--- src/rtl/i2s_pkg.sv ---
// Shared types for the I2S transmitter: FSM state encoding and the stereo
// frame word ({left, right}, left in the MSBs) at the default sample width.
package i2s_pkg;

  localparam int I2S_DWIDTH = 16;

  typedef enum logic [1:0] {
    IDLE = 2'd0,
    SYNC = 2'd1,
    RUN  = 2'd2
  } state_t;

  typedef logic [2*I2S_DWIDTH-1:0] frame_t;

endpackage

--- src/rtl/i2s_clk_gen.sv ---
// Bit clock divider and bit position counter for the I2S transmitter.
// Produces a registered bclk plus bit-tick / frame-tick strobes.
module i2s_clk_gen
  import i2s_pkg::*;
#(
  parameter int SLOT_WIDTH = 32,
  parameter int BCLK_DIV   = 4,
  localparam int BIT_W     = $clog2(2*SLOT_WIDTH)
) (
  input  logic             clk_i,
  input  logic             rst_i,
  input  logic             run_i,
  output logic             bclk_o,
  output logic             bit_tick_o,
  output logic             frame_tick_o,
  output logic [BIT_W-1:0] next_bit_cnt_o
);

  localparam int DIV_W = (BCLK_DIV > 1) ? $clog2(BCLK_DIV) : 1;
  localparam logic [DIV_W-1:0] DIV_MAX  = DIV_W'(BCLK_DIV - 1);
  localparam logic [DIV_W-1:0] DIV_HALF = DIV_W'(BCLK_DIV / 2);
  localparam logic [BIT_W-1:0] BIT_MAX  = BIT_W'(2*SLOT_WIDTH - 1);

  logic [DIV_W-1:0] div_cnt_q, div_cnt_d;
  logic [BIT_W-1:0] bit_cnt_q, bit_cnt_d;
  logic             bclk_q, bclk_d;

  // bclk is registered from the next divider value so it falls on the same
  // edge that ends a bit tick, which is when lrck/sdata change.
  always_comb begin
    bit_tick_o   = run_i && (div_cnt_q == DIV_MAX);
    frame_tick_o = bit_tick_o && (bit_cnt_q == BIT_MAX);
    div_cnt_d    = '0;
    bit_cnt_d    = '0;
    if (run_i) begin
      div_cnt_d = bit_tick_o ? '0 : div_cnt_q + 1'b1;
      bit_cnt_d = bit_cnt_q;
      if (bit_tick_o) begin
        bit_cnt_d = frame_tick_o ? '0 : bit_cnt_q + 1'b1;
      end
    end
    bclk_d = (div_cnt_d >= DIV_HALF);
  end

  always_ff @(posedge clk_i or posedge rst_i) begin
    if (rst_i) begin
      div_cnt_q <= '0;
      bit_cnt_q <= '0;
      bclk_q    <= 1'b0;
    end else begin
      div_cnt_q <= div_cnt_d;
      bit_cnt_q <= bit_cnt_d;
      bclk_q    <= bclk_d;
    end
  end

  assign bclk_o         = bclk_q;
  assign next_bit_cnt_o = bit_cnt_d;

endmodule

--- src/rtl/i2s_tx.sv ---
// I2S (Philips) transmitter fed from a showahead FIFO, one {left,right} word per frame.
// Define I2S_TX_UNDERRUN_CNT_EN to add the saturating underrun_cnt_o counter.
module i2s_tx
  import i2s_pkg::*;
#(
  parameter int DWIDTH     = I2S_DWIDTH,
  parameter int SLOT_WIDTH = 32,
  parameter int BCLK_DIV   = 4
) (
  input  logic                clk_i,
  input  logic                rst_i,
  input  logic                enable_i,
  input  logic [2*DWIDTH-1:0] fifo_data_i,
  input  logic                fifo_empty_i,
  output logic                fifo_rd_req_o,
  output logic                bclk_o,
  output logic                lrck_o,
  output logic                sdata_o
`ifdef I2S_TX_UNDERRUN_CNT_EN
  ,
  output logic [15:0]         underrun_cnt_o
`endif
);

  localparam int FW    = 2*DWIDTH;
  localparam int IDX_W = $clog2(FW);
  localparam int BIT_W = $clog2(2*SLOT_WIDTH);

  state_t            state_q, state_d;
  logic [FW-1:0]     frame_q, frame_d;
  logic              lrck_q, lrck_d;
  logic              sdata_q, sdata_d;
  logic              stop_q, stop_d;
  logic              stopping;
  logic              bit_tick, frame_tick;
  logic [BIT_W-1:0]  next_bit_cnt;
  logic [IDX_W-1:0]  bit_idx;
  logic              slot_bit;
  int                pos;

  i2s_clk_gen #(
    .SLOT_WIDTH (SLOT_WIDTH),
    .BCLK_DIV   (BCLK_DIV)
  ) u_clk_gen (
    .clk_i          (clk_i),
    .rst_i          (rst_i),
    .run_i          (state_q != IDLE),
    .bclk_o         (bclk_o),
    .bit_tick_o     (bit_tick),
    .frame_tick_o   (frame_tick),
    .next_bit_cnt_o (next_bit_cnt)
  );

  // Outputs are computed for the bit position about to start, so the
  // one-bit Philips delay falls out of the position-to-bit mapping.
  always_comb begin
    state_d       = state_q;
    frame_d       = frame_q;
    lrck_d        = lrck_q;
    sdata_d       = sdata_q;
    stop_d        = stop_q;
    fifo_rd_req_o = 1'b0;
    stopping      = stop_q | ~enable_i;
    pos           = int'(next_bit_cnt);
    bit_idx       = '0;
    slot_bit      = 1'b0;

    if (pos >= 1 && pos <= DWIDTH) begin
      bit_idx  = IDX_W'(FW - pos);
      slot_bit = frame_q[bit_idx];
    end else if (pos >= SLOT_WIDTH + 1 && pos <= SLOT_WIDTH + DWIDTH) begin
      bit_idx  = IDX_W'(DWIDTH + SLOT_WIDTH - pos);
      slot_bit = frame_q[bit_idx];
    end

    case (state_q)
      IDLE: begin
        stop_d  = 1'b0;
        lrck_d  = 1'b0;
        sdata_d = 1'b0;
        frame_d = '0;
        if (enable_i) begin
          state_d = SYNC;
        end
      end
      SYNC, RUN: begin
        stop_d = stopping;
        if (bit_tick) begin
          lrck_d  = (pos >= SLOT_WIDTH);
          sdata_d = (state_q == RUN) ? slot_bit : 1'b0;
        end
        // A stop request is honoured only at a frame boundary.
        if (frame_tick) begin
          if (stopping) begin
            state_d = IDLE;
            stop_d  = 1'b0;
            lrck_d  = 1'b0;
            sdata_d = 1'b0;
            frame_d = '0;
          end else if (!fifo_empty_i) begin
            fifo_rd_req_o = 1'b1;
            frame_d       = fifo_data_i;
            state_d       = RUN;
          end else if (state_q == RUN) begin
            frame_d = '0;
          end
        end
      end
      default: state_d = IDLE;
    endcase
  end

  always_ff @(posedge clk_i or posedge rst_i) begin
    if (rst_i) begin
      state_q <= IDLE;
      frame_q <= '0;
      lrck_q  <= 1'b0;
      sdata_q <= 1'b0;
      stop_q  <= 1'b0;
    end else begin
      state_q <= state_d;
      frame_q <= frame_d;
      lrck_q  <= lrck_d;
      sdata_q <= sdata_d;
      stop_q  <= stop_d;
    end
  end

  assign lrck_o  = lrck_q;
  assign sdata_o = sdata_q;

`ifdef I2S_TX_UNDERRUN_CNT_EN
  logic [15:0] underrun_cnt_q, underrun_cnt_d;

  always_comb begin
    underrun_cnt_d = underrun_cnt_q;
    if (state_q == RUN && frame_tick && fifo_empty_i && underrun_cnt_q != 16'hFFFF) begin
      underrun_cnt_d = underrun_cnt_q + 16'd1;
    end
  end

  always_ff @(posedge clk_i or posedge rst_i) begin
    if (rst_i) begin
      underrun_cnt_q <= 16'd0;
    end else begin
      underrun_cnt_q <= underrun_cnt_d;
    end
  end

  assign underrun_cnt_o = underrun_cnt_q;
`endif

endmodule

--- config.mk ---
export PLATFORM = ihp-sg13g2
export DESIGN_NAME = i2s_tx
export DESIGN_NICKNAME = d
export VERILOG_FILES = /design/src/rtl/i2s_pkg.sv /design/src/rtl/i2s_clk_gen.sv /design/src/rtl/i2s_tx.sv
export SDC_FILE = /design/constraint.sdc
export NUM_CORES = 1
export LEC_CHECK = 0
export ABC_AREA = 1
export BUFFER_PORTS_ARGS = -buffer_cell sg13g2_buf_2
export CAP_MARGIN = 20
export CORE_ASPECT_RATIO = 0.7
export CORE_MARGIN = 25
export CORE_UTILIZATION = 37
export DETAILED_ROUTE_END_ITERATION = 8
export GPL_ROUTABILITY_DRIVEN = 1
export PLACE_DENSITY_LB_ADDON = 0.05
export SETUP_SLACK_MARGIN = 0.1
export SYNTH_ARGS = -nofsm -noshare
export SYNTH_HDL_FRONTEND = slang
export SYNTH_SLANG_ARGS = --single-unit
--- constraint.sdc ---
create_clock -name clk_i -period 1.57 [get_ports clk_i]
set_clock_uncertainty 0.1 [all_clocks]
set_input_delay 0.157 -clock clk_i [delete_from_list [all_inputs] [get_ports clk_i]]
set_output_delay 0.157 -clock clk_i [all_outputs]
set_load 0.005 [all_outputs]
==> reports/qor.yml, run 1 <==
run_status:
  status: "finished clean"
clocking:
  clkLatencyLatePin_ps: 240
  htreeDepth: 3
  cts_sinks: 45
  cts_root_buffer: "buf_4"
  clk_pin_slew_ps: 50
  cts_buffers: 9
  cts_buffer_depth: 2
  cts_tree: "done"
final_layout:
  nFillCells: 651
  finish.net_count: 489
  syn_to_final_growth_pct: 42.56
  drive_gt1_share_pct: 24.45
  antennaDiodeCount: 0
  multiInputGateArea_sq_um: 1827
  area.sequential_sq_um: 2212
critical_path:
  cpMaxStageDelayCell: "dfrbpq_2"
  path_class: "reg -> reg"
  max_stage_delay_ps: 190
  cp_max_fo: 7
  critical_path_arrival_ps: 1600
  crit_required_ps: 1600
  startpoint_type: "flop"
  crit_chain: "nor2_2 -> buf_1 -> nor2_2 -> nand2_1 -> nand2_2 -> buf_2 -> nor2_2 -> buf_8 -> nand2_1 -> nand2_1 -> nor2_1 -> nand2_1 -> nand3_1 -> nand3_1 -> nand3_1 -> nand2_1"
  cpMostUsedCell: "nand2_1"
  worst-path-buf-inv: 3
  crit_family: "simple AND/OR/NAND/NOR gates"
  end_kind: "flop"
logic_synthesis:
  syn_area_per_cell_sq_um: 14.15
  synth_fp_nets: 349
  synth_area_leader_cell: "dfrbpq_1"
  ys_seq_elements: 45
  yosysSeqAreaShare_pct: 49.78
  synthTopCellsByArea: "dfrbpq_1, nand2_1, nand3_1"
  yosysMostFrequentCell: "nand2_1"
  synth_top_area_share_pct: 49.78
  netlist_top_cells_count: "nand2_1, inv_1, nand3_1, dfrbpq_1, o21ai_1"
  synth_area_sq_um: 4429
  yosys_most_used_dff: "dfrbpq_1"
  synthDistinctLibCells: 25
  synthCells: 313
  yosys_warnings: 1
detailed_routing:
  first_iter_violations: 62
  drt-pass1-iter-count: 4
  wl_metal2_um: 4760
  wl_metal3_um: 5142
  drcViolationCount: 0
  avgViaCountPerCell: 5.328
  routed.top_layer: "Metal4"
  antenna_left: 0
  wl_metal4_um: 153
  vias: 2419
  wl_per_cell_um: 22.15
  wirelength_um: 10060
placed_design:
  gp_congestion: 0.4954
  pre_cts_slack_ps: -30.63
  dp_hpwl_um: 7324
  io_buffers: 39
worst_hold_path:
  hp-class: "in -> async"
grt:
  grt_usage_pct: 5.305
  grt_max_degree: 9
  grt-ovfl-total: 0
  antenna_found_initial: 0
  grt_first_pass_wirelength_um: 15290
  first_global_vias: 2581
timing:
  slew_headroom_pct: 89.41
  drv_fanout: 0
  hold_viol_final: 0
  finalSetupTns_ps: 0
  tightest_slew_ps: 265.5
  slew_violations: 0
  rsz0062_at_grt: "yes"
  max_freq_ghz: 0.6399
  fin_ws_ps: 7.251
  setup_violations: 0
  period_needed_ps: 1563
  period_share_pct: 99.54
die:
  die_area_sq_um: 25580
  fp.coreArea_sq_um: 11310
  initial_core_util_pct: 39.16
  io_pins: 40
  num_rows: 23
  fp.dieW_um: 180.8
  tapCellCount: 0
  dieHeight_um: 141.5
pwr:
  leakage_nw: 359.2
  irDropWorstVdd_v: 0.004007
  power.density_nw_per_um2: 315.8
job:
  cap_violations: 0
-- registers in the layout (all words and copies together) (netlist names) --
name and count:
state_q 2, frame_q 32, u_clk_gen.div_cnt_q 1, stop_q 1
lrck_o 1, u_clk_gen.bclk_o 1, u_clk_gen.bit_cnt_q 6, sdata_o 1
-- power by group --
group / switching (mW) / internal, mW
clock network: 0.268 / 0.217
logic: 0.0311 / 0.0701
registers: 0 / 1.41
total: 0.300 / 1.69
-- placed cells by master, fill, tap and decap left out, types with 6 or more instances in the layout --
cell type       n
nand2_2        15
buf_16          8
o21ai_1        38
inv_1          52
nor2_2          9
dfrbpq_1       41
nor2_1         13
buf_4          11
nand2_1        58
nand3_1        48
buf_2          45
dlygate4sd3_1  33
buf_8           6
buf_1          45
-- cell families after synthesis --
group,Yosys count,share of synthesized area [%]
and+or+nand+nor,154,29.13
AOI/OAI and AO/OA,46,9.666
buffers and inverters,65,10.45
xor gates and xnor gates,3,0.9832
DFF,45,49.78
-- layout make-up --
| cell class | instances | share of cell area, % |
|---|---|---|
| clock buffer | 9 | 2.069 |
| clock inverter | 3 | 0.2586 |
| inverter | 55 | 5.086 |
| multi-input combinational | 203 | 28.94 |
| sequential | 45 | 35.03 |
| timing repair buffer | 139 | 28.62 |
-- stage by stage --
stage               cell area (sq um)  util [%]  hold WS [ps]  power [mW]  std cells
global route                     6314     55.83         32.08       2.063        454
floorplan                        4429         -         136.0       1.435        313
detailed placement               4975     43.99         183.8       1.474        381
CTS                              5813     51.40         38.42       2.004        441
global placement                 4975     43.99         183.9       1.474        381
finish                           6314     55.83         45.03       1.994        454
-- layer usage --
layer	vias up	global-route usage (%)
Metal4	0	0
Metal1	1312	-
Metal2	1077	10.77
Metal3	30	10.42
Metal5	-	0
-- what timing repair did --
item / CTS / global route
hold buffers: 33 / 0
hold endpoints to repair: 33 / 0
setup endpoints to repair: 31 / 34
gates resized for setup: 11 / 44
setup buffers: 15 / 13
pin swaps: 10 / 23
-- worst paths after layout --
path	startpoint	end	slack, ps	depth (start not counted)
min in group clk_i	fifo_empty_i	frame_q[19]$_DFFE_PP0P_	140	6
max	state_q[1]$_DFFE_PP0P_	sdata_o$_DFFE_PP0P_	7	16
min reg2reg	u_clk_gen.div_cnt_q[0]$_DFF_PP0_	u_clk_gen.div_cnt_q[0]$_DFF_PP0_	180	1
max reg2reg	state_q[1]$_DFFE_PP0P_	sdata_o$_DFFE_PP0P_	7	16
max in group asynchronous	rst_i	frame_q[14]$_DFFE_PP0P_	840	4
min	rst_i	frame_q[6]$_DFFE_PP0P_	50	2
Power figures use the tool's default switching activity.
==> run 2, diff against run 1 <==
- clock period: 1.57 -> 1.48 ns (I/O delays scaled with it)
==> run 2 against run 1 <==
The run now ends with negative setup slack unresolved. Maximum frequency rose by 2.3%. Sequential share of layout area rose by 0.95 points. Register-to-register slack got worse by 50 ps. Critical endpoint unchanged. Clock power rose by 5.6%. Global-route usage barely moved. Highest routed layer unchanged. Final cell count fell by 0.66%. Via count fell by 4.1%. Die area did not move. Worst setup slack got worse by 54 ps. Hold slack improved by 120 ps. Critical path depth fell by 4. Combinational power rose by 9%.
==> reports/qor.yml, run 2 (synthesis results as in run 1) <==
placed_design:
  placed_area_sq_um: 5182  # was 4975 sq um
  io_buffers: 39  # unchanged
  dp_cells: 394  # was 381
  pre_cts_slack_ps: -104.5  # was -30.63 ps
  gp_congestion: 0.4819  # was 0.4954
  dp_hpwl_um: 7376  # was 7324 um
final_layout:
  finish.net_count: 486  # was 489
  fin_util_pct: 54.23  # was 55.83%
  antennaDiodeCount: 0  # unchanged
  largest_reg_flops: 32  # unchanged
  final_area_sq_um: 6133  # was 6314 sq um
  reg_top3: "frame_q x32, u_clk_gen.bit_cnt_q x6, state_q x2"  # unchanged
  nFillCells: 659  # was 651
  drive_gt1_share_pct: 24.83  # was 24.45%
  top_register: "frame_q"  # unchanged
  syn_to_final_growth_pct: 38.47  # was 42.56%
  mostFrequentLayoutCells: "inv_1, nand2_1, buf_2"  # was nand2_1, inv_1, nand3_1
  area.sequential_sq_um: 2206  # was 2212 sq um
  instances_no_fill: 451  # was 454
  multiInputGateArea_sq_um: 1833  # was 1827 sq um
clocking:
  clk_pin_slew_ps: 50  # about the same
  clkLatencyLatePin_ps: 240  # about the same
  cts_buffers: 9  # unchanged
  cts_buffer_depth: 2  # unchanged
  cts_sinks: 45  # unchanged
  cts_root_buffer: "buf_4"  # unchanged
  htreeDepth: 3  # unchanged
  cts_tree: "done"  # unchanged
timing:
  period_share_pct: 103.2  # was 99.54%
  finalSetupTns_ps: -47.01  # was 0 ps
  period_needed_ps: 1527  # was 1563 ps
  slew_violations: 0  # unchanged
  max_freq_ghz: 0.6549  # was 0.6399 GHz
  hold_viol_final: 0  # unchanged
  rsz0062_at_grt: "yes"  # unchanged
  setup_violations: 1  # was 0
  drv_fanout: 0  # unchanged
  tightest_slew_ps: 228.2  # was 265.5 ps
  worst_hold_slack_ps: 167.8  # was 45.03 ps
  slew_headroom_pct: 90.90  # was 89.41%
  fin_ws_ps: -47.01  # was 7.251 ps
grt:
  grt_first_pass_wirelength_um: 15440  # was 15,290 um
  grt-ovfl-total: 0  # unchanged
  grt_max_degree: 9  # unchanged
  antenna_found_initial: 0  # unchanged
  grt_usage_pct: 5.343  # was 5.305%
  first_global_vias: 2595  # was 2,581
detailed_routing:
  wl_per_cell_um: 21.62  # was 22.15 um
  vias: 2321  # was 2,419
  drcViolationCount: 0  # unchanged
  wl_metal2_um: 4559  # was 4760 um
  antenna_left: 0  # unchanged
  first_iter_violations: 110  # was 62
  wl_metal4_um: 24  # was 153 um
  drt-pass1-iter-count: 4  # unchanged
  wirelength_um: 9749  # was 10,060 um
  avgViaCountPerCell: 5.146  # was 5.328
  wl_metal3_um: 5165  # was 5142 um
critical_path:
  cp_max_fo: 5  # was 7
  startpoint_type: "flop"  # unchanged
  path_class: "reg -> reg"  # unchanged
  critical_path_arrival_ps: 1550  # was 1600 ps
  end_kind: "flop"  # unchanged
  crit_required_ps: 1500  # was 1600 ps
pwr:
  irDropWorstVdd_v: 0.003387  # was 0.004007 V
  clkPwrFrac_pct: 24.2  # was 24.3%
  leakage_nw: 363.7  # was 359.2 nW
  power.density_nw_per_um2: 344.5  # was 315.8 nW/um^2
  p_total_mw: 2.113  # was 1.994 mW
  intPower_mw: 1.797  # was 1.694 mW
  switching_share_pct: 14.95  # was 15.02%
  switchingPower_uw: 315.9  # was 299.5 uW
  sequentialPowerShare_pct: 70.6  # about the same
  power_frac_comb_pct: 5.2  # was 5.1%
die:
  num_rows: 23  # unchanged
  tapCellCount: 0  # unchanged
  dieHeight_um: 141.5  # unchanged
  fp.coreArea_sq_um: 11310  # unchanged
  initial_core_util_pct: 39.16  # unchanged
  die_area_sq_um: 25580  # unchanged
  io_pins: 40  # unchanged
  fp.dieW_um: 180.8  # unchanged
run_status:
  status: "finished, violations left"  # was finished clean
  violations: "negative setup slack"
worst_hold_path:
  hp-class: "in -> async"  # unchanged
job:
  cap_violations: 0  # unchanged
run 2: cell count changes in the layout (fill, tap and decap cells not counted), sizes merged:
cell  before  now
buf      115  112
run 2: final timing paths:
| kind | startpoint | to | slack [ps] | cells past startpoint |
|---|---|---|---|---|
| max | u_clk_gen.div_cnt_q[0]$_DFF_PP0_ | sdata_o$_DFFE_PP0P_ | -50 | 12 |
| min | rst_i | frame_q[13]$_DFFE_PP0P_ | 170 | 2 |
| max reg2reg | u_clk_gen.div_cnt_q[0]$_DFF_PP0_ | sdata_o$_DFFE_PP0P_ | -50 | 12 |
| min reg2reg | frame_q[10]$_DFFE_PP0P_ | frame_q[10]$_DFFE_PP0P_ | 200 | 2 |
| max in group asynchronous | rst_i | u_clk_gen.bit_cnt_q[1]$_DFF_PP0_ | 760 | 4 |
| min in group clk_i | frame_q[10]$_DFFE_PP0P_ | frame_q[10]$_DFFE_PP0P_ | 200 | 2 |
run 2: worst max-delay path, cell delays in order (launching register included):
cell and delay (ps):
dfrbpq_1 200, nand2_2 80, buf_1 90, o21ai_1 120, inv_1 90, nand2_2 60
nand2_2 60, nor2_2 70, nand2_2 60, xor2_1 110, nor4_1 200, nand3_1 140
nand2_1 40
run 2: final cells by class:
| cell class | count | area share [%] |
|---|---|---|
| sequential | 45 | 35.98 |
| multi-input combinational | 203 | 29.88 |
| timing repair buffer | 136 | 26.57 |
| inverter | 55 | 5.178 |
| clock buffer | 9 | 2.130 |
| clock inverter | 3 | 0.2663 |
run 2: power by group through the flow:
stage	clock network (mW)	logic, mW	registers [mW]
final	0.512	0.110	1.49
after global routing	0.568	0.117	1.49
after CTS	0.522	0.109	1.49
after detailed placement	0	0.0562	1.51
after global placement	0	0.0555	1.51
after floorplan	0	0.0123	1.51
run 2: repair_timing:
item | in CTS | in global routing
gates resized for setup | 21 | 8
cloned | 0 | 0
endpoints found under the hold margin | 33 | 0
setup buffers | 7 | 5
hold buffers | 33 | 0
pin swaps | 16 | 9
setup endpoints to repair | 33 | 34
run 2: routing by layer:
metal   share of wire (%)  up-vias  GRT usage [%]
Metal4               0.25        0              0
Metal5                  0        -              0
Metal1                  -     1305              -
Metal2                 47     1010          11.20
Metal3                 53        6          10.23
